The PDK used here is ASAP7 with modified .lib files: the timing, capacitance and power values were changed, while the .lef, .gds and wire RC files are unchanged. All results below are for the modified .lib, and differ from what the original PDK gives.

## src/rtl/seg7_pkg.sv

```systemverilog
// Shared constants and helpers for the multiplexed 7-segment display driver.
package seg7_pkg;

  localparam logic [6:0] SEG_BLANK = 7'h7F;

  // Active-low {g,f,e,d,c,b,a}; entry k is the pattern for hex digit k.
  localparam logic [15:0][6:0] HEX_SEG_TABLE = {
    7'h0E, 7'h06, 7'h21, 7'h46, 7'h03, 7'h08, 7'h10, 7'h00,
    7'h78, 7'h02, 7'h12, 7'h19, 7'h30, 7'h24, 7'h79, 7'h40
  };

  typedef struct packed {
    logic [6:0] seg;
    logic       dp;
  } seg_drive_t;

  function automatic int unsigned clog2_min1(input int unsigned n);
    int unsigned r;
    r = $clog2(n);
    return (r == 0) ? 1 : r;
  endfunction

endpackage

```

## src/rtl/seg7_hex_decoder.sv

```systemverilog
// Combinational hex nibble to active-low 7-segment pattern.
module seg7_hex_decoder
  import seg7_pkg::*;
(
  input  logic [3:0] nibble,
  output logic [6:0] seg_c
);

  assign seg_c = HEX_SEG_TABLE[nibble];

endmodule

```

## src/rtl/seg7_mux_driver.sv

```systemverilog
// Time-multiplexed hex driver for common-anode 7-segment displays with per-frame value latching.
// Optional build macro SEG7_LEADING_ZERO_BLANK_EN blanks digits above the highest non-zero nibble.
module seg7_mux_driver
  import seg7_pkg::*;
#(
  parameter int unsigned NUM_DIGITS  = 4,
  parameter int unsigned REFRESH_DIV = 100000
) (
  input  logic                    clk,
  input  logic                    rst_n,
  input  logic                    en,
  input  logic [4*NUM_DIGITS-1:0] value,
  input  logic [NUM_DIGITS-1:0]   dp_in,
  input  logic [NUM_DIGITS-1:0]   digit_mask,
  output logic [6:0]              seg,
  output logic                    dp,
  output logic [NUM_DIGITS-1:0]   an,
  output logic                    frame_done
);

  localparam int unsigned PW = clog2_min1(REFRESH_DIV);
  localparam int unsigned IW = clog2_min1(NUM_DIGITS);
  localparam logic [PW-1:0] PRESC_LAST = PW'(REFRESH_DIV - 1);
  localparam logic [IW-1:0] IDX_LAST   = IW'(NUM_DIGITS - 1);

  logic [PW-1:0]                presc;
  logic [IW-1:0]                idx;
  logic [NUM_DIGITS-1:0][3:0]   shadow_val;
  logic [NUM_DIGITS-1:0]        shadow_dp;

  logic                         tick_c;
  logic                         frame_end_c;
  logic [NUM_DIGITS-1:0]        lz_blank_c;
  logic [NUM_DIGITS-1:0]        hide_c;
  logic [3:0]                   nibble_c;
  logic [6:0]                   seg_dec_c;
  logic [NUM_DIGITS-1:0]        an_nxt_c;
  seg_drive_t                   drv_nxt_c;

  assign tick_c      = en && (presc == PRESC_LAST);
  assign frame_end_c = tick_c && (idx == IDX_LAST);

  // Prescaler, digit index and per-frame shadow; all hold while en is low.
  always_ff @(posedge clk or negedge rst_n) begin
    if (!rst_n) begin
      presc      <= '0;
      idx        <= '0;
      shadow_val <= '0;
      shadow_dp  <= '0;
    end else if (en) begin
      presc <= tick_c ? '0 : presc + PW'(1);
      if (tick_c) begin
        idx <= (idx == IDX_LAST) ? '0 : idx + IW'(1);
      end
      if (frame_end_c) begin
        shadow_val <= value;
        shadow_dp  <= dp_in;
      end
    end
  end

`ifdef SEG7_LEADING_ZERO_BLANK_EN
  // Blank from the top down until the first non-zero shadow nibble; digit 0 never blanks.
  always_comb begin
    logic seen_nz;
    seen_nz    = 1'b0;
    lz_blank_c = '0;
    for (int i = NUM_DIGITS - 1; i >= 1; i--) begin
      seen_nz       = seen_nz | (shadow_val[i] != 4'h0);
      lz_blank_c[i] = !seen_nz;
    end
  end
`else
  assign lz_blank_c = '0;
`endif

  assign hide_c   = digit_mask | lz_blank_c;
  assign nibble_c = shadow_val[idx];

  seg7_hex_decoder u_dec (
    .nibble (nibble_c),
    .seg_c  (seg_dec_c)
  );

  always_comb begin
    an_nxt_c  = '1;
    drv_nxt_c = '{seg: SEG_BLANK, dp: 1'b1};
    if (en && !hide_c[idx]) begin
      an_nxt_c[idx] = 1'b0;
      drv_nxt_c.seg = seg_dec_c;
      drv_nxt_c.dp  = ~shadow_dp[idx];
    end
  end

  // Output register stage: one cycle behind the index.
  always_ff @(posedge clk or negedge rst_n) begin
    if (!rst_n) begin
      an         <= '1;
      seg        <= SEG_BLANK;
      dp         <= 1'b1;
      frame_done <= 1'b0;
    end else begin
      an         <= an_nxt_c;
      seg        <= drv_nxt_c.seg;
      dp         <= drv_nxt_c.dp;
      frame_done <= frame_end_c;
    end
  end

endmodule
```

## config.mk

```make
export PLATFORM = asap7
export DESIGN_NAME = seg7_mux_driver
export DESIGN_NICKNAME = d
export VERILOG_FILES = /design/src/rtl/seg7_pkg.sv /design/src/rtl/seg7_hex_decoder.sv /design/src/rtl/seg7_mux_driver.sv
export SDC_FILE = /design/constraint.sdc
export NUM_CORES = 1
export LEC_CHECK = 0
export ABC_AREA = 1
export BC_NLDM_LIB_FILES = /design/modified/asap7sc7p5t_AO_RVT_FF_nldm_211120.lib /design/modified/asap7sc7p5t_INVBUF_RVT_FF_nldm_220122.lib /design/modified/asap7sc7p5t_OA_RVT_FF_nldm_211120.lib /design/modified/asap7sc7p5t_SIMPLE_RVT_FF_nldm_211120.lib /design/modified/asap7sc7p5t_SEQ_RVT_FF_nldm_220123.lib
export BUFFER_PORTS_ARGS = -buffer_cell BUFx2_ASAP7_75t_R
export CELL_PAD_IN_SITES_DETAIL_PLACEMENT = 0
export CELL_PAD_IN_SITES_GLOBAL_PLACEMENT = 1
export CORE_AREA = 1 1 12.4 12.6
export CORNER = BC
export DETAILED_ROUTE_END_ITERATION = 6
export DIE_AREA = 0 0 13.4 13.6
export HOLD_SLACK_MARGIN = 2.0
export PLACE_DENSITY_LB_ADDON = 0.1
export SETUP_SLACK_MARGIN = 10.0
export SLEW_MARGIN = 20
export SYNTH_ARGS = -nofsm -noshare
export SYNTH_HDL_FRONTEND = slang
export SYNTH_HIERARCHICAL = 1
export SYNTH_MINIMUM_KEEP_SIZE = 0
export SYNTH_SLANG_ARGS = --single-unit
```

## constraint.sdc

```tcl
# times in ps, capacitances in fF
create_clock -name clk -period 170 [get_ports clk]
set_input_delay 25.5 -clock clk [delete_from_list [all_inputs] [get_ports clk]]
set_output_delay 25.5 -clock clk [all_outputs]
set_load 2 [all_outputs]
```

## asap7_excerpts/config.mk

```make
# From asap7/config.mk (excerpt)
# The design's config.mk overrides what is set with ?=.
export DONT_USE_CELLS          = *x1p*_ASAP7* *xp*_ASAP7*
export DONT_USE_CELLS          += SDF* ICG*
export PLACE_DENSITY ?= 0.60
export MIN_ROUTING_LAYER       ?= M2
export MIN_CLK_ROUTING_LAYER   ?= M4
export MAX_ROUTING_LAYER       ?= M7
```

## asap7_excerpts/tech.lef

```lef
# From asap7/lef/asap7_tech_1x_201209.lef (excerpt)
LAYER M2
  TYPE ROUTING ;
  DIRECTION HORIZONTAL ;
  WIDTH 0.018 ;
  PITCH 0.045 0.036 ;
END M2
LAYER M3
  TYPE ROUTING ;
  DIRECTION VERTICAL ;
  PITCH 0.036 ;
  WIDTH 0.018 ;
END M3
LAYER M4
  TYPE ROUTING ;
  DIRECTION HORIZONTAL ;
  PITCH 0.048 ;
  WIDTH 0.024 ;
END M4
LAYER M5
  TYPE ROUTING ;
  DIRECTION VERTICAL ;
  PITCH 0.048 ;
  WIDTH 0.024 ;
END M5
LAYER M6
  TYPE ROUTING ;
  DIRECTION HORIZONTAL ;
  PITCH 0.064 ;
  WIDTH 0.032 ;
END M6
LAYER M7
  TYPE ROUTING ;
  DIRECTION VERTICAL ;
  PITCH 0.064 ;
  WIDTH 0.032 ;
  TYPE ROUTING ;
  DIRECTION VERTICAL ;
END M7
# From asap7/lef/asap7sc7p5t_28_R_1x_220121a.lef (excerpt)
SITE asap7sc7p5t
  CLASS CORE ;
  SIZE 0.054 BY 0.270 ;
END asap7sc7p5t
```

## asap7_excerpts/setRC.tcl

```tcl
# From asap7/setRC.tcl (excerpt)
# Resistance in kohm and capacitance in fF, per um of wire. Final timing uses extracted values instead.
set_layer_rc -layer M2 -resistance 4.62311E-02 -capacitance 1.84542E-01
set_layer_rc -layer M3 -resistance 3.63251E-02 -capacitance 1.53955E-01
set_layer_rc -layer M4 -resistance 2.03083E-02 -capacitance 1.89434E-01
set_layer_rc -layer M5 -resistance 1.93005E-02 -capacitance 1.71593E-01
set_layer_rc -layer M6 -resistance 1.18619E-02 -capacitance 1.76146E-01
set_layer_rc -layer M7 -resistance 1.25311E-02 -capacitance 1.47030E-01
set_wire_rc -signal -resistance 3.23151E-02 -capacitance 1.73323E-01
set_wire_rc -clock -resistance 5.13971E-02 -capacitance 1.44549E-01
```

## asap7_excerpts/modified/cells.lib

```liberty
/* modified .lib (not the original values) */
/* An excerpt, not the whole library; the values are the modified ones that the flow read. It holds,
   for a selection of cell families, the type with the most instances after synthesis of the first
   run. It also covers part of the worst setup path after layout of the first run. Some of that
   path's arcs have their delay table, with only the index points near the path's slews and loads.
   Where several tables fit an arc's edges, the slowest sets its delay; tables that set no delay on
   this path are left out. Further tables are examples, with their first few index points only. All
   files have the units and conditions of the first. Everything else is left out. */
/* /design/modified/asap7sc7p5t_AO_RVT_FF_nldm_211120.lib (modified) */
library (asap7sc7p5t_AO_RVT_FF_nldm_211120) {
  delay_model : table_lookup;
  capacitive_load_unit (1,ff);
  leakage_power_unit : "1pW";
  time_unit : "1ps";
  voltage_unit : "1V";
  nom_voltage : 0.77;
  lu_table_template (delay_template_7x7_x1) {
    variable_1 : input_net_transition;
    variable_2 : total_output_net_capacitance;
  }
  cell (AO22x1_ASAP7_75t_R) {
    area : 0.13122;
    leakage_power () {
      value : 34.5012;
    }
    pin (Y) {
      direction : output;
      function : "(A1 * A2) + (B1 * B2)";
      max_capacitance : 46.08;
    }
    pin (A1) {
      direction : input;
      capacitance : 0.340399;
    }
    pin (A2) {
      direction : input;
      capacitance : 0.369896;
    }
    pin (B1) {
      direction : input;
      capacitance : 0.360379;
    }
    pin (B2) {
      direction : input;
      capacitance : 0.382226;
    }
  }
  cell (AO22x2_ASAP7_75t_R) {
    area : 0.1458;
    pin (Y) {
      direction : output;
      function : "(A1 * A2) + (B1 * B2)";
      max_capacitance : 92.16;
      timing () {
        related_pin : "B2";
        timing_sense : positive_unate;
        timing_type : combinational;
        when : "(!A1 * A2 * B1)";
        cell_fall (delay_template_7x7_x1) {
          index_1 ("10, 20");
          index_2 ("1.44, 2.88");
          values ( \
            "21.6378, 24.2191", \
            "24.8523, 27.5925" \
          );
        }
      }
    }
    pin (A1) {
      direction : input;
      capacitance : 0.469617;
    }
    pin (A2) {
      direction : input;
      capacitance : 0.510403;
    }
    pin (B1) {
      direction : input;
      capacitance : 0.499692;
    }
    pin (B2) {
      direction : input;
      capacitance : 0.531988;
    }
  }
}
/* /design/modified/asap7sc7p5t_INVBUF_RVT_FF_nldm_220122.lib (modified) */
library (asap7sc7p5t_INVBUF_RVT_FF_nldm_211120) {
  lu_table_template (delay_template_7x7_x1) {
    variable_1 : input_net_transition;
    variable_2 : total_output_net_capacitance;
  }
  power_lut_template (power_template_7x7_x1) {
    variable_1 : input_transition_time;
    variable_2 : total_output_net_capacitance;
  }
  cell (BUFx2_ASAP7_75t_R) {
    area : 0.0729;
    leakage_power () {
      value : 40.0102;
    }
    pin (Y) {
      direction : output;
      function : "A";
      max_capacitance : 92.16;
    }
    pin (A) {
      direction : input;
      capacitance : 0.461634;
    }
  }
  cell (BUFx6f_ASAP7_75t_R) {
    area : 0.1458;
    pin (Y) {
      direction : output;
      function : "A";
      max_capacitance : 184.32;
      timing () {
        related_pin : "A";
        timing_sense : positive_unate;
        timing_type : combinational;
        cell_fall (delay_template_7x7_x1) {
          index_1 ("10, 20");
          index_2 ("5.76, 11.52, 23.04");
          values ( \
            "9.1403, 10.8245, 13.7842", \
            "11.0317, 12.685, 15.6431" \
          );
        }
      }
    }
    pin (A) {
      direction : input;
      capacitance : 1.06653;
    }
  }
  cell (INVx1_ASAP7_75t_R) {
    area : 0.04374;
    leakage_power () {
      value : 15.3296;
    }
    pin (Y) {
      direction : output;
      function : "!A";
      max_capacitance : 46.08;
      internal_power () {
        related_pin : "A";
        rise_power (power_template_7x7_x1) {
          index_1 ("5, 10, 20");
          index_2 ("0.72, 1.44");
          values ( \
            "0.099913, 0.102901", \
            "0.096199, 0.0979974", \
            "0.0974963, 0.098199" \
          );
        }
      }
    }
    pin (A) {
      direction : input;
      capacitance : 0.752088;
    }
  }
  cell (INVx2_ASAP7_75t_R) {
    area : 0.05832;
    pin (Y) {
      direction : output;
      function : "!A";
      max_capacitance : 92.16;
      timing () {
        related_pin : "A";
        timing_sense : negative_unate;
        timing_type : combinational;
        cell_rise (delay_template_7x7_x1) {
          index_1 ("5, 10, 20, 40");
          index_2 ("1.44, 2.88");
          values ( \
            "5.18463, 7.24523", \
            "6.6541, 9.04103", \
            "8.75449, 11.9387", \
            "11.6367, 15.8482" \
          );
        }
      }
    }
    pin (A) {
      direction : input;
      capacitance : 1.4525;
    }
  }
}
/* /design/modified/asap7sc7p5t_OA_RVT_FF_nldm_211120.lib (modified) */
library (asap7sc7p5t_OA_RVT_FF_nldm_211120) {
  lu_table_template (delay_template_7x7_x1) {
    variable_1 : input_net_transition;
    variable_2 : total_output_net_capacitance;
  }
  power_lut_template (power_template_7x7_x1) {
    variable_1 : input_transition_time;
    variable_2 : total_output_net_capacitance;
  }
  cell (OAI21x1_ASAP7_75t_R) {
    area : 0.11664;
    leakage_power () {
      value : 66.8495;
    }
    pin (Y) {
      direction : output;
      function : "(!A1 * !A2) + (!B)";
      max_capacitance : 46.08;
      timing () {
        related_pin : "B";
        timing_sense : negative_unate;
        timing_type : combinational;
        when : "(!A1 * A2)";
        cell_fall (delay_template_7x7_x1) {
          index_1 ("5, 10, 20, 40");
          index_2 ("5.76, 11.52");
          values ( \
            "11.368, 19.1914", \
            "12.3515, 20.1791", \
            "14.4073, 22.2034", \
            "18.2371, 26.4032" \
          );
        }
      }
      internal_power () {
        related_pin : "B";
        when : "(!A1 * A2)";
        rise_power (power_template_7x7_x1) {
          index_1 ("5, 10, 20");
          index_2 ("0.72, 1.44, 2.88");
          values ( \
            "0.497647, 0.50727, 0.520653", \
            "0.486119, 0.491925, 0.504194", \
            "0.486257, 0.490663, 0.495254" \
          );
        }
      }
    }
    pin (A1) {
      direction : input;
      capacitance : 1.20203;
    }
    pin (A2) {
      direction : input;
      capacitance : 1.04655;
    }
    pin (B) {
      direction : input;
      capacitance : 1.33752;
    }
  }
}
/* /design/modified/asap7sc7p5t_SIMPLE_RVT_FF_nldm_211120.lib (modified) */
library (asap7sc7p5t_SIMPLE_RVT_FF_nldm_250407) {
  lu_table_template (delay_template_7x7) {
    variable_1 : input_net_transition;
    variable_2 : total_output_net_capacitance;
  }
  cell (AND3x1_ASAP7_75t_R) {
    area : 0.08748;
    cell_leakage_power : 45.1376;
    leakage_power () {
      value : 45.1376;
    }
    pin (Y) {
      direction : output;
      function : "(A * B * C)";
      max_capacitance : 46.08;
      timing () {
        related_pin : "A";
        timing_sense : positive_unate;
        timing_type : combinational;
        cell_rise (delay_template_7x7) {
          index_1 ("5, 10");
          index_2 ("0.72, 1.44");
          values ( \
            "17.4775, 20.318", \
            "18.8708, 21.6956" \
          );
        }
      }
    }
    pin (A) {
      direction : input;
      capacitance : 0.712121;
    }
    pin (B) {
      direction : input;
      capacitance : 0.667567;
    }
    pin (C) {
      direction : input;
      capacitance : 0.703505;
    }
  }
  cell (NAND2x1_ASAP7_75t_R) {
    area : 0.08748;
    cell_leakage_power : 32.8603;
    leakage_power () {
      value : 32.8603;
    }
    pin (Y) {
      direction : output;
      function : "(!A) + (!B)";
      max_capacitance : 46.08;
    }
    pin (A) {
      direction : input;
      capacitance : 1.10056;
    }
    pin (B) {
      direction : input;
      capacitance : 1.10216;
    }
  }
  cell (NAND2x2_ASAP7_75t_R) {
    area : 0.1458;
    pin (Y) {
      direction : output;
      function : "(!A) + (!B)";
      max_capacitance : 92.16;
      timing () {
        related_pin : "A";
        timing_sense : negative_unate;
        timing_type : combinational;
        cell_fall (delay_template_7x7) {
          index_1 ("10, 20, 40");
          index_2 ("2.88, 5.76");
          values ( \
            "7.83092, 10.7138", \
            "9.12068, 12.4037", \
            "10.8717, 14.8161" \
          );
        }
      }
    }
    pin (A) {
      direction : input;
      capacitance : 2.14107;
    }
    pin (B) {
      direction : input;
      capacitance : 2.2662;
    }
  }
  cell (NOR2x1_ASAP7_75t_R) {
    area : 0.08748;
    cell_leakage_power : 23.8539;
    leakage_power () {
      value : 23.8539;
    }
    pin (Y) {
      direction : output;
      function : "(!A * !B)";
      max_capacitance : 46.08;
    }
    pin (A) {
      direction : input;
      capacitance : 1.20928;
    }
    pin (B) {
      direction : input;
      capacitance : 1.22565;
    }
  }
  cell (NOR2x2_ASAP7_75t_R) {
    area : 0.1458;
    pin (Y) {
      direction : output;
      function : "(!A * !B)";
      max_capacitance : 92.16;
      timing () {
        related_pin : "B";
        timing_sense : negative_unate;
        timing_type : combinational;
        cell_fall (delay_template_7x7) {
          index_1 ("5, 10");
          index_2 ("2.88, 5.76");
          values ( \
            "7.63093, 11.0807", \
            "9.09486, 12.5847" \
          );
        }
      }
    }
    pin (A) {
      direction : input;
      capacitance : 2.34022;
    }
    pin (B) {
      direction : input;
      capacitance : 2.4715;
    }
  }
  cell (OR4x1_ASAP7_75t_R) {
    area : 0.10206;
    cell_leakage_power : 40.9741;
    leakage_power () {
      value : 40.9741;
    }
    pin (Y) {
      direction : output;
      function : "(A) + (B) + (C) + (D)";
      max_capacitance : 46.08;
      timing () {
        related_pin : "A";
        timing_sense : positive_unate;
        timing_type : combinational;
        cell_rise (delay_template_7x7) {
          index_1 ("5, 10, 20");
          index_2 ("0.72, 1.44, 2.88");
          values ( \
            "8.45804, 10.2044, 13.4796", \
            "9.66655, 11.415, 14.6997", \
            "11.3324, 13.1158, 16.4285" \
          );
        }
      }
    }
    pin (A) {
      direction : input;
      capacitance : 0.762039;
    }
    pin (B) {
      direction : input;
      capacitance : 0.711828;
    }
    pin (C) {
      direction : input;
      capacitance : 0.710307;
    }
    pin (D) {
      direction : input;
      capacitance : 0.731314;
    }
  }
  cell (TIEHIx1_ASAP7_75t_R) {
    area : 0.04374;
    cell_leakage_power : 0.432423;
    leakage_power () {
      value : 0.432423;
    }
    pin (H) {
      direction : output;
      function : "1";
    }
  }
  cell (XOR2x2_ASAP7_75t_R) {
    area : 0.16038;
    cell_leakage_power : 83.5916;
    leakage_power () {
      value : 83.5916;
    }
    pin (Y) {
      direction : output;
      function : "(A * !B) + (!A * B)";
      max_capacitance : 92.16;
      timing () {
        related_pin : "A";
        timing_sense : non_unate;
        timing_type : combinational;
        cell_rise (delay_template_7x7) {
          index_1 ("5, 10, 20");
          index_2 ("1.44, 2.88, 5.76");
          values ( \
            "26.2874, 29.2294, 34.2376", \
            "27.9572, 30.9039, 35.9111", \
            "30.8613, 33.8104, 38.8208" \
          );
        }
      }
    }
    pin (A) {
      direction : input;
      capacitance : 1.05558;
    }
    pin (B) {
      direction : input;
      capacitance : 1.14664;
    }
  }
}
/* /design/modified/asap7sc7p5t_SEQ_RVT_FF_nldm_220123.lib (modified) */
library (asap7sc7p5t_SEQ_RVT_FF_nldm_220123) {
  lu_table_template (delay_template_7x7) {
    variable_1 : input_net_transition;
    variable_2 : total_output_net_capacitance;
  }
  power_lut_template (passive_power_template_7x1) {
    variable_1 : input_transition_time;
  }
  cell (DFFASRHQNx1_ASAP7_75t_R) {
    area : 0.37908;
    leakage_power () {
      value : 156.35;
    }
    pin (QN) {
      direction : output;
      function : "IQN";
      max_capacitance : 46.08;
      timing () {
        related_pin : "CLK";
        timing_sense : non_unate;
        timing_type : rising_edge;
        cell_fall (delay_template_7x7) {
          index_1 ("10, 20, 40");
          index_2 ("1.44, 2.88");
          values ( \
            "33.5823, 38.6356", \
            "35.8191, 40.8793", \
            "39.1366, 44.1894" \
          );
        }
      }
    }
    pin (CLK) {
      direction : input;
      capacitance : 0.573593;
      internal_power () {
        when : "(!D * !RESETN * !SETN * !QN)";
        rise_power (passive_power_template_7x1) {
          index_1 ("5, 10");
          values ( \
            "0.351225, 0.346143" \
          );
        }
      }
    }
    pin (D) {
      direction : input;
      capacitance : 0.710709;
    }
    pin (RESETN) {
      direction : input;
      capacitance : 0.915316;
    }
    pin (SETN) {
      direction : input;
      capacitance : 1.32748;
    }
    ff (IQN,IQNN) {
      clear : "!SETN";
      clocked_on : "CLK";
      next_state : "!D";
      preset : "!RESETN";
    }
  }
}
```

The following results are with the modified .lib, not the original.
Word-level counts from Yosys, hierarchy flattened

Memory sizes are Yosys's and may differ from the RTL's.
Cells that the tools add are included.

Mux-type cells: 13
Reduce and logical (&&, ||, !) cells: 7
Bitwise gates (word level): 2
Order comparisons: 3
Equal/unequal tests: 2
$add $sub $neg: 2

Operators with widths:

| operator                                                               | count |
|---|---|
| 17-bit by 1-bit adder with 17-bit output (second input constant)       | 1 |
| 17-bit equality test (second input constant)                           | 1 |
| 17-bit two-way mux                                                     | 1 |
| 4-bit binary-select mux with 2-bit select                              | 1 |
| 4-bit two-way mux                                                      | 2 |
| 8-bit two-way mux                                                      | 1 |
| 7-bit two-way mux                                                      | 1 |
| 4-bit by 5-bit < comparator with 1-bit output (second input constant)  | 1 |
| 1-bit binary-select mux with 2-bit select                              | 2 |
| 1-bit logical AND                                                      | 4 |
| 4-bit NOT                                                              | 1 |
| 2-bit AND reduction                                                    | 2 |
| 2-bit by 3-bit < comparator with 1-bit output (second input constant)  | 1 |
| 1-bit two-way mux                                                      | 3 |
| 2-bit by 1-bit adder with 2-bit output (second input constant)         | 1 |
| 1-bit demux with 2-bit select                                          | 1 |
| 2-bit equality test (second input constant)                            | 1 |
| 2-bit by 1-bit >= comparator with 1-bit output (second input constant) | 1 |
| 2-bit two-way mux                                                      | 1 |
| 1-bit zero test                                                        | 1 |
| 1-bit NOT                                                              | 1 |

Input port bits: 27
Memories kept: 1
Word-level logic and storage cells: 41
Flip-flop bits (word level): 52
ROM bits: 112

Memories:

| name            | depth | width | read ports | clocked after Yosys merged registers in | write ports | RTL line              | text |
|---|---|---|---|---|---|---|---|
| (no name shown) | 16    | 7     | 1          | 0                                       | 0           | seg7_hex_decoder.sv:9 | `assign seg_c = HEX_SEG_TABLE[nibble];` |

Logic depth before layout (Yosys ltp)

Gate-level depths: netlist of the first run.

Word-level depth: 6
Depth in mapped cells: 14

Cells and area by module

The synthesis of the first run kept the hierarchy.

Modules (own cells, without submodules):

| module           | cells each | times used | seq. area each (sq um) | area an instance (sq um) |
|---|---|---|---|---|
| seg7_mux_driver  | 332        | 1          | 19.712                 | 46.058 |
| seg7_hex_decoder | 41         | 1          | 0.000                  | 4.476 |

Least setup slack after synthesis of the first run

No wires, ideal clock.

Path kind: register to register
Start point: register idx[0]
End point: register seg[1]
Setup slack: -12.5 ps
Data required time: 158.1 ps
Stages on the path, launching flop included: 14
Data arrival time: 170.6 ps
Period minus slack after synthesis: 182.5 ps
Path buffers: 2
Cell sequence: DFFASRHQNx1 BUFx12f INVx6 NOR2x2 AO22x1 AOI21x1 OAI21x1 BUFx12f NAND2x2 INVx3 OR2x2 OAI21x1 INVx1 NAND2x2

RTL lines:

| element                | RTL line               | text |
|---|---|---|
| from (decl)            | seg7_mux_driver.sv:27  | `logic [IW-1:0] idx;` |
| from (signal assigned) | seg7_mux_driver.sv:53  | `idx <= (idx == IDX_LAST) ? '0 : idx + IW'(1);` |
| to (signal assigned)   | seg7_mux_driver.sv:104 | `seg <= drv_nxt_c.seg;` |
| to (decl)              | seg7_mux_driver.sv:15  | `output logic [6:0] seg,` |

Cells and area after synthesis of the first run, for the excerpt's cell types

Cells by type:

| cell             | count | total area (sq um) |
|---|---|---|
| INVx1            | 79    | 3.455 |
| OAI21x1          | 61    | 7.115 |
| DFFASRHQNx1      | 52    | 19.712 |
| NAND2x1          | 27    | 2.362 |
| NOR2x1           | 27    | 2.362 |
| NAND2x2          | 14    | 2.041 |
| BUFx2            | 9     | 0.656 |
| INVx2            | 9     | 0.525 |
| XOR2x2           | 6     | 0.962 |
| AO22x1           | 6     | 0.787 |
| OR4x1            | 5     | 0.510 |
| AND3x1           | 4     | 0.350 |
| BUFx6f           | 3     | 0.437 |
| NOR2x2           | 3     | 0.437 |
| AO22x2           | 1     | 0.146 |
| TIEHIx1          | 1     | 0.044 |
| other types (24) | 66    | 8.631 |
| all cells        | 373   | 50.534 |

Slew, load and delay along the final worst setup path of the first run

Loads are pin plus wire capacitance. Wire resistance can move a delay away from a plain table lookup.

Path kind: register to register
Launch clock arrival: 26.7 ps

Arcs:

| cell        | pins      | transitions  | wire delay to the input (ps) | input slew (ps) | load capacitance (fF) | arc delay (ps) | output arrival (ps) |
|---|---|---|---|---|---|---|---|
| DFFASRHQNx1 | CLK -> QN | rise -> fall | 0.0                          | 14.8            | 1.78                  | 35.8           | 62.5 |
| BUFx6f      | A -> Y    | fall -> fall | 0.1                          | 17.1            | 8.24                  | 10.7           | 73.4 |
| INVx6       | A -> Y    | fall -> rise | 1.0                          | 7.7             | 3.13                  | 5.6            | 80.0 |
| NOR2x2      | B -> Y    | rise -> fall | 0.3                          | 5.9             | 3.78                  | 8.8            | 89.0 |
| AO22x2      | B2 -> Y   | fall -> fall | 0.3                          | 13.8            | 1.14                  | 22.3           | 111.6 |
| AOI21x1     | B -> Y    | fall -> rise | 0.1                          | 8.3             | 1.42                  | 11.4           | 123.1 |
| OAI21x1     | B -> Y    | rise -> fall | 0.2                          | 15.5            | 6.92                  | 14.8           | 138.0 |
| INVx8       | A -> Y    | fall -> rise | 0.6                          | 25.1            | 6.50                  | 10.2           | 148.8 |
| NAND2x2     | A -> Y    | rise -> fall | 0.3                          | 12.5            | 5.00                  | 10.0           | 159.2 |
| INVx2       | A -> Y    | fall -> rise | 0.7                          | 15.2            | 1.09                  | 7.0            | 166.9 |
| OAI21x1     | A2 -> Y   | rise -> fall | 0.1                          | 7.9             | 1.14                  | 5.1            | 172.1 |
| OAI21x1     | A2 -> Y   | fall -> rise | 0.1                          | 7.4             | 1.49                  | 6.9            | 179.1 |
| INVx2       | A -> Y    | rise -> fall | 0.1                          | 11.4            | 2.28                  | 7.5            | 186.7 |
| NAND2x2     | B -> Y    | fall -> rise | 0.1                          | 9.1             | 0.76                  | 6.4            | 193.2 |

Data arrival time: 193.2 ps
Data required time: 186.0 ps
Setup slack: -7.2 ps

The following results are with the modified .lib, not the original.
==> results.md, run 1 <==
Outcome:
- The run finished, with violations left.
- The checks that failed: setup timing.

Cells and area:
- 0 antenna diodes ended up in the layout.
- For this run, the post-layout net count is 526.
- The relative area change from synthesis to final layout is 22.33%.
- Of the cells placed in the final design, the portion with a size suffix greater than 1 is 34.20%.
- The core utilization of the finished layout is 48.07%.

STA:
- The slew of the pin with the lowest slew margin is 100.4 ps.
- Setup violations remaining at the end of the flow were counted as 7.
- The fmax is 5.642 GHz.
- The worst pin sits at a relative slew slack of 68.62%.
- The minimum period implied by the final worst setup slack is 177.2 ps.
- Setup repair after global routing could not meet its margin everywhere.
- The total count of max-transition violations in the final report is 0.
- Hold timing on the final database bottoms out at a slack of 3.161 ps.
- The final worst slack is -7.249 ps.
- The clock skew after layout is 2.286 ps.
- Of the available clock period, the critical path in the final layout requires 104.3%.
- The final-report hold violation count is 0.

Place:
- The total half-perimeter wirelength after legalization and detailed placement is 717.9 µm.
- The pre-CTS setup slack is -8.217 ps.
- The number of buffers inserted by port buffering is 39.
- At the end of routability-driven placement, the weighted congestion stood at 0.5143.

Power and ir drop:
- The maximum ir drop on the vdd rail is 6.497 mV.
- Dividing total power by cell area gives a power density of 18280 mW/mm².
- The analysis attributes to cell leakage a power of 0.02146 µW.
- After layout, the design draws a total of 1130 µW.

Drt:
- The number of DRC markers in iteration 0 is 38.
- For this block, the via count after detailed routing is 3307.
- After detailed routing, the average wire length per cell comes to 1.527 µm.
- The average via count per standard cell is 5.663.
- The total DRC errors in the routed layout is 0.
- The detail route stage leaves a number of antenna-violating nets equal to 0.
- Wires add up to 892 µm.
- The first-pass detailed-route iteration total is 3.

Critical path:
- For the worst setup path, the data arrival time is 193 ps.
- The critical path launch point type is a register.
- Counting cells, the worst reg-to-reg path comes to 13.
- The top fanout value on the critical path is 6.
- The endpoint required time on the critical path is 186 ps.
- The path type of the worst setup path is register to register.
- The capturing point of the worst reg2reg path is seg[0].
- The worst setup path is captured at a register.
- The launching point of the worst reg2reg path is idx[0].
- Setup slack on the worst reg-to-reg path comes out at -7 ps.
- The start point of the critical path is idx[0].

Synth:
- The cell type contributing the most total cell area after synthesis is DFFASRHQNx1_ASAP7_75t_R.
- After synthesis, the largest area contributor takes up 39.01% of total cell area.
- The most used flip-flop cell after synthesis is DFFASRHQNx1_ASAP7_75t_R.
- The synthesized design contains 52 register bits.
- Dividing the synthesized area by the synthesized cell count gives 0.1355 µm².
- The share of the yosys chip area belonging to registers is 39.01%.
- Summing every instance area after synthesis gives 50.53 µm².
- The gate count after technology mapping is 373.
- After synthesis, the cell types taking the most area are DFFASRHQNx1_ASAP7_75t_R 39%, OAI21x1_ASAP7_75t_R 14%, INVx1_ASAP7_75t_R 6.8%.
- The cell with the most instances after synthesis is INVx1_ASAP7_75t_R.
- After synthesis, the most frequently instantiated cells are 79 x INVx1_ASAP7_75t_R, 61 x OAI21x1_ASAP7_75t_R, 52 x DFFASRHQNx1_ASAP7_75t_R.
- The number of synthesis warnings is 33.
- The count of distinct cell types in the synthesized netlist is 40.
- The proportion of synthesized flip-flops having asynchronous set or reset is 100.0%.

CTS:
- The master cell of the clock root buffer is BUFx4_ASAP7_75t_R.
- The CTS buffer count is 5.
- The source-to-sink clock delay at the later pin of the worst-skew pair is 28 ps.
- The cts-stage hold buffer count is 0.
- The clock net in this run drives a total of 52 sinks.
- The number of buffers between clock root and the deepest sink is 2.
- The H-tree was split into 2 levels.
- TritonCTS built the clock tree.
- Clock-pin slew was measured on the worst setup and hold paths at 15 ps.

GRT:
- The via count of the first global-routing pass was 3208.
- The total overflow left after global routing is 0.
- Entering global routing, the biggest net connects 33 pins.
- The first-pass GRT wire length is 1492 µm.
- The global-route usage over all layers is 6.530%.

Floorplan:
- The overall die height is 13.60 µm.
- The number of top-level pins is 40.
- The floorplan die area is 182.2 µm².
- Once the floorplan was initialized, standard cells occupied 39.30% of the core.
- The total area inside the core boundary comes to 128.6 µm².
- The number of rows created at floorplan is 42.
- The horizontal die dimension is 13.40 µm.

Worst hold path:
- The min-delay analysis places its worst path in the category input pin to async pin.

Run:
- The tool flagged a number of max-cap violations equal to 0.
critical path, cell delays in order, from the launching register on:
cell and delay [ps]:
DFFASRHQNx1_ASAP7_75t_R 36, BUFx6f_ASAP7_75t_R 11, INVx6_ASAP7_75t_R 6, NOR2x2_ASAP7_75t_R 9, AO22x2_ASAP7_75t_R 22, AOI21x1_ASAP7_75t_R 11
OAI21x1_ASAP7_75t_R 15, INVx8_ASAP7_75t_R 10, NAND2x2_ASAP7_75t_R 10, INVx2_ASAP7_75t_R 7, OAI21x1_ASAP7_75t_R 5, OAI21x1_ASAP7_75t_R 7
INVx2_ASAP7_75t_R 7, NAND2x2_ASAP7_75t_R 6
worst max path at each step:
stage	to	depth (start not counted)
CTS	seg[0]	13
global route	seg[0]	13
finish	seg[0]	13
floorplan	seg[1]	13
global placement	seg[1]	11
detailed placement	seg[1]	11
cells by family (layout without fill, tap and decap cells):
family                 Yosys count  in the layout  share of synthesized area, %
AND/OR/NAND/NOR                108            108                         24.00
AO/OA/AOI/OAI                   87             87                         20.14
buffers and inverters          117            193                         14.20
other                            1             52                       0.08656
XOR/XNOR                         8              8                         2.568
flip-flops                      52             52                         39.01
cells in the final DEF, fill, tap and decap left out, drive strengths merged, types with 2 or more instances in the layout:
cell / synthesis / final
BUF: 24 / 97
INV: 93 / 96
OAI21: 61 / 61
DFFASRHQN: 52 / 52
TIEHI: 1 / 52
NAND2: 41 / 41
NOR2: 30 / 30
NAND3: 11 / 11
OA21: 9 / 9
NOR3: 7 / 7
XOR2: 7 / 7
AO22: 7 / 7
AOI21: 6 / 6
OR4: 5 / 5
AND3: 4 / 4
OR2: 3 / 3
OR3: 3 / 3
AND2: 2 / 2
AO21: 2 / 2
power by group:
part	switching [µW]	total [µW]	internal, µW
clock	175	242	66.4
sequential	42.9	468	425
combinational	259	420	161
metal layers:
metal	wire, µm	GRT usage, %	part of all wire, %
M7	0	0	0
M6	0	0	0
M2	375	14.74	42
M5	33	2.495	3.7
M3	437	12.85	49
M4	45	1.868	5.0
final cells by class:
| type | instances | area (µm²) |
|---|---|---|
| repair buffers | 92 | 7.975 |
| flip-flops and latches | 52 | 19.71 |
| tie cells | 52 | 2.274 |
| fillers | 706 | 66.78 |
| clock buffers | 5 | 0.5103 |
| clock inverters | 3 | 0.2187 |
| well taps | 84 | 2.449 |
| inverters | 93 | 4.607 |
| multi-input cells | 203 | 24.07 |
state kept, by name (all words and copies together), names as in the netlist:
register and cells:
presc 17, shadow_val 16, seg 7, an 4
shadow_dp 4, idx 2, dp 1, frame_done 1
stage by stage:
stage,instance area [µm²],setup TNS [ps],instances
2_1_floorplan,53.01,-29.63,424
3_3_place_gp,59.98,-16.46,570
3_5_place_dp,59.98,-44.01,570
4_1_cts,61.51,-43.76,583
5_1_grt,61.82,-93.99,584
6_report,61.82,-36.96,584
timing repair:
| item | 4_1_cts | 5_1_grt |
|---|---|---|
| cloned | 0 | 0 |
| endpoints found under the setup margin | 7 | 27 |
| setup buffers | 5 | 1 |
| resized for setup | 8 | 3 |
| pin swaps | 9 | 6 |
Note: power is estimated with default switching activity, not from simulation.
==> run 2, diff against run 1 <==
--- a/config.mk
+++ b/config.mk
@@ -14,8 +14,10 @@
 export CORNER = BC
 export DETAILED_ROUTE_END_ITERATION = 6
 export DIE_AREA = 0 0 13.4 13.6
+export GPL_TIMING_DRIVEN = 0
 export HOLD_SLACK_MARGIN = 2.0
 export PLACE_DENSITY_LB_ADDON = 0.1
+export REMOVE_ABC_BUFFERS = 1
 export SETUP_SLACK_MARGIN = 10.0
 export SLEW_MARGIN = 20
 export SYNTH_ARGS = -nofsm -noshare
==> constraint.sdc (replaced) <==
# times in ps, capacitances in fF
create_clock -name clk -period 167 [get_ports clk]
set_input_delay 25.05 -clock clk [delete_from_list [all_inputs] [get_ports clk]]
set_output_delay 25.05 -clock clk [all_outputs]
set_load 2 [all_outputs]
The following results are with the modified .lib, not the original.
==> results.md, run 2 (synthesized netlist as in run 1, its figures left out) <==
Cells and area:
- The layout has 724 filler cells.
- In the final layout, the registers with the most flip-flops are presc x17, shadow_val x16, seg x7.
- Leaving out fill and tap cells, the most frequent cells in the layout are 70 x INVx1_ASAP7_75t_R, 61 x OAI21x1_ASAP7_75t_R, 52 x DFFASRHQNx1_ASAP7_75t_R, 52 x TIEHIx1_ASAP7_75t_R, 45 x BUFx3_ASAP7_75t_R.
- In the final layout, the multi-input gates occupy 24.77 µm².
- The relative area change from synthesis to final layout is 26.02%.
- The area occupied by registers is 19.71 µm².
- The flip-flop count of the largest register after layout is 17.
- The most common cell after layout, fill and taps aside is INVx1_ASAP7_75t_R.
- In the final layout, the share of cells above drive strength 1 is 36.81%.
- The repair_antennas step left the layout with diodes totalling 0.
- The final-stage net count is 534.
- The post-route non-filler standard cell count is 592.
- Counting flops per register, the top entry is presc.

Floorplan:
- The standard cell core area is 128.6 µm².
- The overall die height is 13.60 µm.
- The effective utilization at floorplan is 39.30%.
- The die covers 182.2 µm².
- The number of top-level pins is 40.
- The number of rows created at floorplan is 42.
- The horizontal die dimension is 13.40 µm.

CTS:
- No sink is reached through more buffers than the 2 on the longest clock path.
- The master cell of the clock root buffer is BUFx4_ASAP7_75t_R.
- The clock reaches the later pin of the worst-skew pair after 27 ps.
- Clock tree synthesis found a total of 52 sinks.
- The clock-pin transition on the worst setup and hold timing paths is 14 ps.
- The H-tree was split into 2 levels.
- Buffers inserted during clock tree synthesis total 5.
- In this run, post-CTS hold repair placed 0 buffers.
- TritonCTS built the clock tree.

STA:
- Setup repair after global routing could not meet its margin everywhere.
- The final worst slack is -12.10 ps.
- For this run, the top clock speed supported by timing is 5.583 GHz.
- Setup violations remaining at the end of the flow were counted as 7.
- At the pin with the least slew margin, the transition time is 137.9 ps.
- The final clock period utilization by the worst path is 107.2%.
- The final-report hold violation count is 0.
- The worst pin sits at a relative slew slack of 56.90%.
- On the final layout, the worst clock skew is 2.028 ps.
- The total count of max-transition violations in the final report is 0.
- The minimum period implied by the final worst setup slack is 179.1 ps.

Critical path:
- At the worst endpoint, the required time is 183 ps.
- Along the worst path, the maximum fanout reaches 5.
- The reg2reg setup slack is -12 ps.
- STA classifies the critical path startpoint as a register.
- Data arrives at the worst endpoint at 195 ps.
- The startpoint identified for the worst register-to-register timing path is idx[0].
- The kind of end point of the critical path is a register.
- The path type of the worst setup path is register to register.
- The worst-case reg-to-reg path depth is 13.
- The capturing point of the worst reg2reg path is seg[1].

Power and ir drop:
- The power per standard cell area is 19180 mW/mm².
- The switching share of power is 39.51%.
- The internal cell power is 738.9 µW.
- The share of power burned in registers is 39.1%.
- The analysis attributes to cell leakage a power of 0.02264 µW.
- The clock network accounts for 23.2% of the total power.
- Across the VDD grid, the largest voltage drop is 9.113 mV.
- The combinational cell fraction of total power is 37.7%.
- The switching power total is 482.7 µW.

GRT:
- The first global-routing pass estimated 1536 µm of wire.
- The via count of the first global-routing pass is 3267.
- The global-route usage over all layers is 6.778%.
- For this run the aggregate overflow at the end of global routing stands at 0.
- The pin count of the biggest net entering global routing is 53.

Drt:
- Before antenna repair, the detailed router went through 3 iterations.
- The detailed router placed 3364 vias in this run.
- The number of DRC markers in iteration 0 is 22.
- The average via count per standard cell is 5.682.
- After detailed routing, the average wire length per cell comes to 1.584 µm.
- In this run the remaining antenna-violating nets after routing total 0.
- In the routed design, unresolved DRC markers number 0.
- Wires add up to 938 µm.

Place:
- Port buffering added 39 buffers.
- The pre-CTS setup slack is -130.2 ps.
- Summed over all nets, the half-perimeter wirelength after detailed placement is 619.4 µm.
- The instance count after placement with tap cells included is 525.
- At the end of routability-driven placement, the weighted congestion stood at 0.5191.

Worst hold path:
- The worst min-delay path class is input pin to register.
- The startpoint identified for the worst hold timing path is value[8].
- The depth of the worst hold-timing path is 3.
- The worst hold path terminates at shadow_val[8].

Outcome:
- The run finished, with violations left.
- The final reports fail on setup timing.

Run:
- Across the run, the number of max-cap violations was 0.
[run 2: cell count changes in the layout (fill, tap and decap cells not counted), moves of 2 or more]
cell | before | now
BUFx3_ASAP7_75t_R | 43 | 45
BUFx4f_ASAP7_75t_R | 3 | 0
BUFx5_ASAP7_75t_R | 0 | 2
BUFx6f_ASAP7_75t_R | 7 | 13
INVx1_ASAP7_75t_R | 73 | 70
NAND2x1_ASAP7_75t_R | 26 | 24
NAND2x2_ASAP7_75t_R | 15 | 17
NAND3x2_ASAP7_75t_R | 2 | 4
[run 2: power groups by stage]
stage                     Sequential, µW  Combinational (µW)  Clock [µW]
final                                477                 461         284
after detailed placement             543                 326           0
after CTS                            481                 439         292
after floorplan                      531                 281           0
after global routing                 480                 485         305
after global placement               543                 326           0
[run 2: what timing repair did]
item,CTS,global route
gates resized for setup,28,8
pin swaps,20,11
cloned,2,1
setup buffers,45,11
endpoints found under the hold margin,0,0
setup endpoints to repair,35,28
[run 2: routing by layer]
layer / track usage, % / vias to the layer above / part of all wire (%) / routed length, µm
M7: 0 / - / 0 / 0
M6: 0 / 0 / 0 / 0
M5: 2.122 / 0 / 3.2 / 30
M4: 2.329 / 31 / 6.4 / 60
M3: 13.21 / 123 / 49 / 456
M2: 15.50 / 1860 / 42 / 391
M1: - / 1350 / - / -
[run 2: worst max-delay path by stage]
| stage | startpoint | endpoint | slack [ps] | cells past startpoint |
|---|---|---|---|---|
| 3_3_place_gp | idx[0] | shadow_val[14] | -131 | 4 |
| 6_report | idx[0] | seg[1] | -12 | 13 |
| 3_5_place_dp | idx[0] | shadow_dp[3] | -130 | 4 |
| 5_1_grt | idx[0] | seg[3] | -21 | 12 |
| 4_1_cts | idx[0] | seg[5] | -12 | 12 |
| 2_1_floorplan | idx[0] | an[3] | -95 | 5 |
[run 2: metrics by stage]
step / instance area [µm²] / setup TNS (ps) / total power, µW / util (%) / hold WS (ps)
after floorplan: 50.07 / -2860 / 812.1 / - / 4.417
after global placement: 55.36 / -4005 / 869.0 / 43.05 / 33.48
after detailed placement: 55.65 / -3283 / 868.9 / 43.28 / 33.62
after CTS: 62.33 / -73.48 / 1211 / 48.47 / 3.176
after global routing: 63.69 / -131.6 / 1271 / 49.52 / 2.827
final: 63.69 / -74.40 / 1222 / 49.52 / 4.065
[run 2: cell type report]
type,count,share of cell area [%]
Clock buffer,8,1.534
Inverter,93,7.440
Multi-Input combinational cell,205,38.90
Sequential cell,52,30.95
Tap cell,84,3.846
Tie cell,52,3.571
Timing Repair Buffer,97,13.62
Timing Repair inverter,1,0.1374
[run 2: critical path: stages (launching register included)]
cell,delay [ps]
DFFASRHQNx1_ASAP7_75t_R,34
BUFx3_ASAP7_75t_R,11
INVx6_ASAP7_75t_R,6
NOR2x2_ASAP7_75t_R,9
AO22x2_ASAP7_75t_R,23
AOI21x1_ASAP7_75t_R,13
OAI21x1_ASAP7_75t_R,12
BUFx6f_ASAP7_75t_R,9
NAND2x2_ASAP7_75t_R,8
INVx3_ASAP7_75t_R,6
OR2x2_ASAP7_75t_R,14
OAI21x1_ASAP7_75t_R,7
INVx2_ASAP7_75t_R,7
NAND2x2_ASAP7_75t_R,6
==> run 3, diff against run 2 <==
--- a/config.mk
+++ b/config.mk
@@ -8,15 +8,12 @@
 export ABC_AREA = 1
 export BC_NLDM_LIB_FILES = /design/modified/asap7sc7p5t_AO_RVT_FF_nldm_211120.lib /design/modified/asap7sc7p5t_INVBUF_RVT_FF_nldm_220122.lib /design/modified/asap7sc7p5t_OA_RVT_FF_nldm_211120.lib /design/modified/asap7sc7p5t_SIMPLE_RVT_FF_nldm_211120.lib /design/modified/asap7sc7p5t_SEQ_RVT_FF_nldm_220123.lib
 export BUFFER_PORTS_ARGS = -buffer_cell BUFx2_ASAP7_75t_R
-export CELL_PAD_IN_SITES_DETAIL_PLACEMENT = 0
-export CELL_PAD_IN_SITES_GLOBAL_PLACEMENT = 1
 export CORE_AREA = 1 1 12.4 12.6
 export CORNER = BC
 export DETAILED_ROUTE_END_ITERATION = 6
 export DIE_AREA = 0 0 13.4 13.6
 export GPL_TIMING_DRIVEN = 0
 export HOLD_SLACK_MARGIN = 2.0
-export PLACE_DENSITY_LB_ADDON = 0.1
 export REMOVE_ABC_BUFFERS = 1
 export SETUP_SLACK_MARGIN = 10.0
 export SLEW_MARGIN = 20
The following results are with the modified .lib, not the original.
==> results.md, run 3 (synthesized netlist as in run 1, its figures left out) <==
Floorplan:
- Pin placement for this block handled 40 I/O pins.
- The standard cell core area is 128.6 µm².
- The overall die height is 13.60 µm.
- The floorplan step defined a die boundary enclosing 182.2 µm².
- The effective utilization at floorplan is 39.30%.
- The floorplan has 42 rows.
- The floorplan step set the die width to 13.40 µm.

Drt:
- After detailed routing, the number of vias per cell comes to 5.463.
- The total number of vias is 3289.
- For this block, the routed nets add up to 884 µm of wire.
- The first-pass detailed-route iteration total is 4.
- Dividing the detail-routed wire length by the instance count gives 1.468 µm.
- The number of DRC markers in iteration 0 is 49.
- The remaining number of nets flagged by the antenna check after routing is 0.
- The total DRC errors in the routed layout is 0.

Place:
- The total half-perimeter wirelength after legalization and detailed placement is 587.5 µm.
- In this run, placement finished with an instance count of 525.
- The routability-driven placement congestion ratio is 0.5210.
- In this run the tool buffered the top-level ports with 39 buffer cells.
- Summing all placed instances gives a cell area of 55.65 µm².

STA:
- Static timing analysis puts the maximum clock frequency at 5.498 GHz.
- The remaining max-slew budget at the tightest pin is 56.43%.
- The final worst slack is -14.89 ps.
- After layout, the minimum clock period comes to 181.9 ps.
- The final number of setup-violating endpoints is 7.
- Between clock sinks in the finished design, the worst skew comes to 3.409 ps.
- Setup repair after global routing could not meet its margin everywhere.
- The total count of max-transition violations in the final report came to 0.
- The sum of negative setup slack is -91.33 ps.
- The final clock period utilization by the worst path is 108.9%.
- The slew of the pin with the lowest slew margin is 139.4 ps.
- The final-report hold violation count is 0.

CTS:
- The clock sink count is 52.
- The TritonCTS clock tree is done.
- The clock-pin transition on the worst setup and hold timing paths is 17 ps.
- The number of buffers between clock root and the deepest sink is 2.
- The root buffer cell chosen for the clock tree is BUFx4_ASAP7_75t_R.
- Buffers inserted during clock tree synthesis total 5.
- The number of H-tree branching levels is 2.
- The clock reaches the later pin of the worst-skew pair after 28 ps.

Critical path:
- In this run the critical register-to-register path is captured at seg[3].
- The worst setup path is launched from a register.
- The path type of the worst setup path is register to register.
- The worst setup path is captured at a register.
- The endpoint required time on the critical path is 184 ps.
- At the worst endpoint, the arrival time is 199 ps.
- The top fanout value on the critical path is 6.
- The worst register-to-register path has a depth of 12.
- The reg2reg setup slack is -15 ps.
- The launching point of the worst reg2reg path is idx[0].

Cells and area:
- The post-route cell area is 64.15 µm².
- In the layout the commonest cells are 70 x INVx1_ASAP7_75t_R, 61 x OAI21x1_ASAP7_75t_R, 52 x DFFASRHQNx1_ASAP7_75t_R, 52 x TIEHIx1_ASAP7_75t_R, 51 x BUFx3_ASAP7_75t_R.
- In the final design database the tool counted 544 nets.
- Counting flops per register, the top entry is presc.
- The count of cells in the finished layout, fillers not included, comes to 602.
- The library cell used most frequently in the layout, excluding fill and tap cells, is INVx1_ASAP7_75t_R.
- In the final layout, the registers with the most flip-flops are presc x17, shadow_val x16, seg x7.
- The relative area change from synthesis to final layout is 26.95%.
- The share of cells above drive strength 1 is 37.45%.
- At the end of the flow the core is filled with cells to 49.89%.
- The flip-flop count of the largest register after layout is 17.
- 0 antenna diodes ended up in the layout.

Run:
- The tool flagged a number of max-cap violations equal to 0.

Worst hold path:
- The worst hold path terminates at shadow_val[4].
- Along the worst hold path, the cell count comes to 3.
- In this run the worst hold path is classified as input pin to register.
- The worst hold path begins at value[4].

GRT:
- The first-pass GRT wire length is 1492 µm.
- For this run, the total global-route usage over all layers was measured as 6.382%.
- The pin count of the biggest net entering global routing is 53.
- The via count of the first global-routing pass is 3268.
- After global routing the overflow that remains totals 0.

Power and ir drop:
- The total design power is 1202 µW.
- The worst-case IR drop observed on VDD is 8.043 mV.
- In this run the static leakage power is 0.02237 µW.
- In this run the power density over the cells is 18740 mW/mm².

Outcome:
- The flow ran to the end, but the final reports show violations.
- The final reports fail on setup timing.
run 3: cell count changes in the layout (fill, tap and decap cells not counted), moves of 3 or more:
cell | before | now
BUFx2_ASAP7_75t_R | 39 | 46
BUFx3_ASAP7_75t_R | 45 | 51
NAND2x1_ASAP7_75t_R | 24 | 27
NAND2x2_ASAP7_75t_R | 17 | 14
run 3: report_power, final:
part	switching (µW)	leakage (µW)	internal [µW]
Sequential	35.7	0.00484	433
Combinational	284	0.0172	189
Clock	189	0.000298	72.1
Total	508	0.0224	694
run 3: layout make-up:
class,count,area [µm²]
clock buffers,5,0.5103
clock inverters,3,0.5395
fillers,665,64.44
inverters,93,4.651
multi-input cells,205,24.60
flip-flops and latches,52,19.71
well taps,84,2.449
tie cells,52,2.274
repair buffers,108,9.419
run 3: through the flow:
| step | hold slack, ps | setup slack (ps) |
|---|---|---|
| floorplan | 4.417 | -94.52 |
| global placement | 33.56 | -125.6 |
| detailed placement | 33.66 | -126.1 |
| CTS | 2.159 | -12.93 |
| global route | 2.433 | -21.87 |
| finish | 3.211 | -14.89 |
run 3: metal layers:
metal | global-route usage [%] | vias up | wire [µm]
M7 | 0 | - | 0
M4 | 1.406 | 30 | 44
M1 | - | 1370 | -
M6 | 0 | 0 | 0
M3 | 13.78 | 105 | 460
M5 | 2.262 | 0 | 35
M2 | 13.52 | 1784 | 343
run 3: worst max-delay path, cell delays in order (launching register included):
cell and delay (ps):
DFFASRHQNx1_ASAP7_75t_R 32, BUFx3_ASAP7_75t_R 11, INVx6_ASAP7_75t_R 8, NOR2x2_ASAP7_75t_R 11, AO22x2_ASAP7_75t_R 24, AOI21x1_ASAP7_75t_R 12, OAI21x1_ASAP7_75t_R 13, INVx6_ASAP7_75t_R 11
NAND2x2_ASAP7_75t_R 10, OA21x2_ASAP7_75t_R 12, OAI21x1_ASAP7_75t_R 6, INVx2_ASAP7_75t_R 7, NAND2x2_ASAP7_75t_R 8
run 3: what timing repair did:
action / CTS / global route
setup endpoints to repair: 36 / 29
endpoints found under the hold margin: 0 / 7
resized for setup: 24 / 4
cloned: 2 / 0
pin swaps: 24 / 6
setup buffers: 41 / 19
hold buffers: 0 / 7
run 3: how the worst max path moves through the flow:
stage,end,from,slack [ps]
final,seg[3],idx[0],-15
after global routing,seg[0],idx[0],-22
after detailed placement,shadow_val[0],idx[0],-126
after CTS,seg[3],idx[0],-13
after floorplan,an[3],idx[0],-95
after global placement,shadow_val[4],idx[0],-126
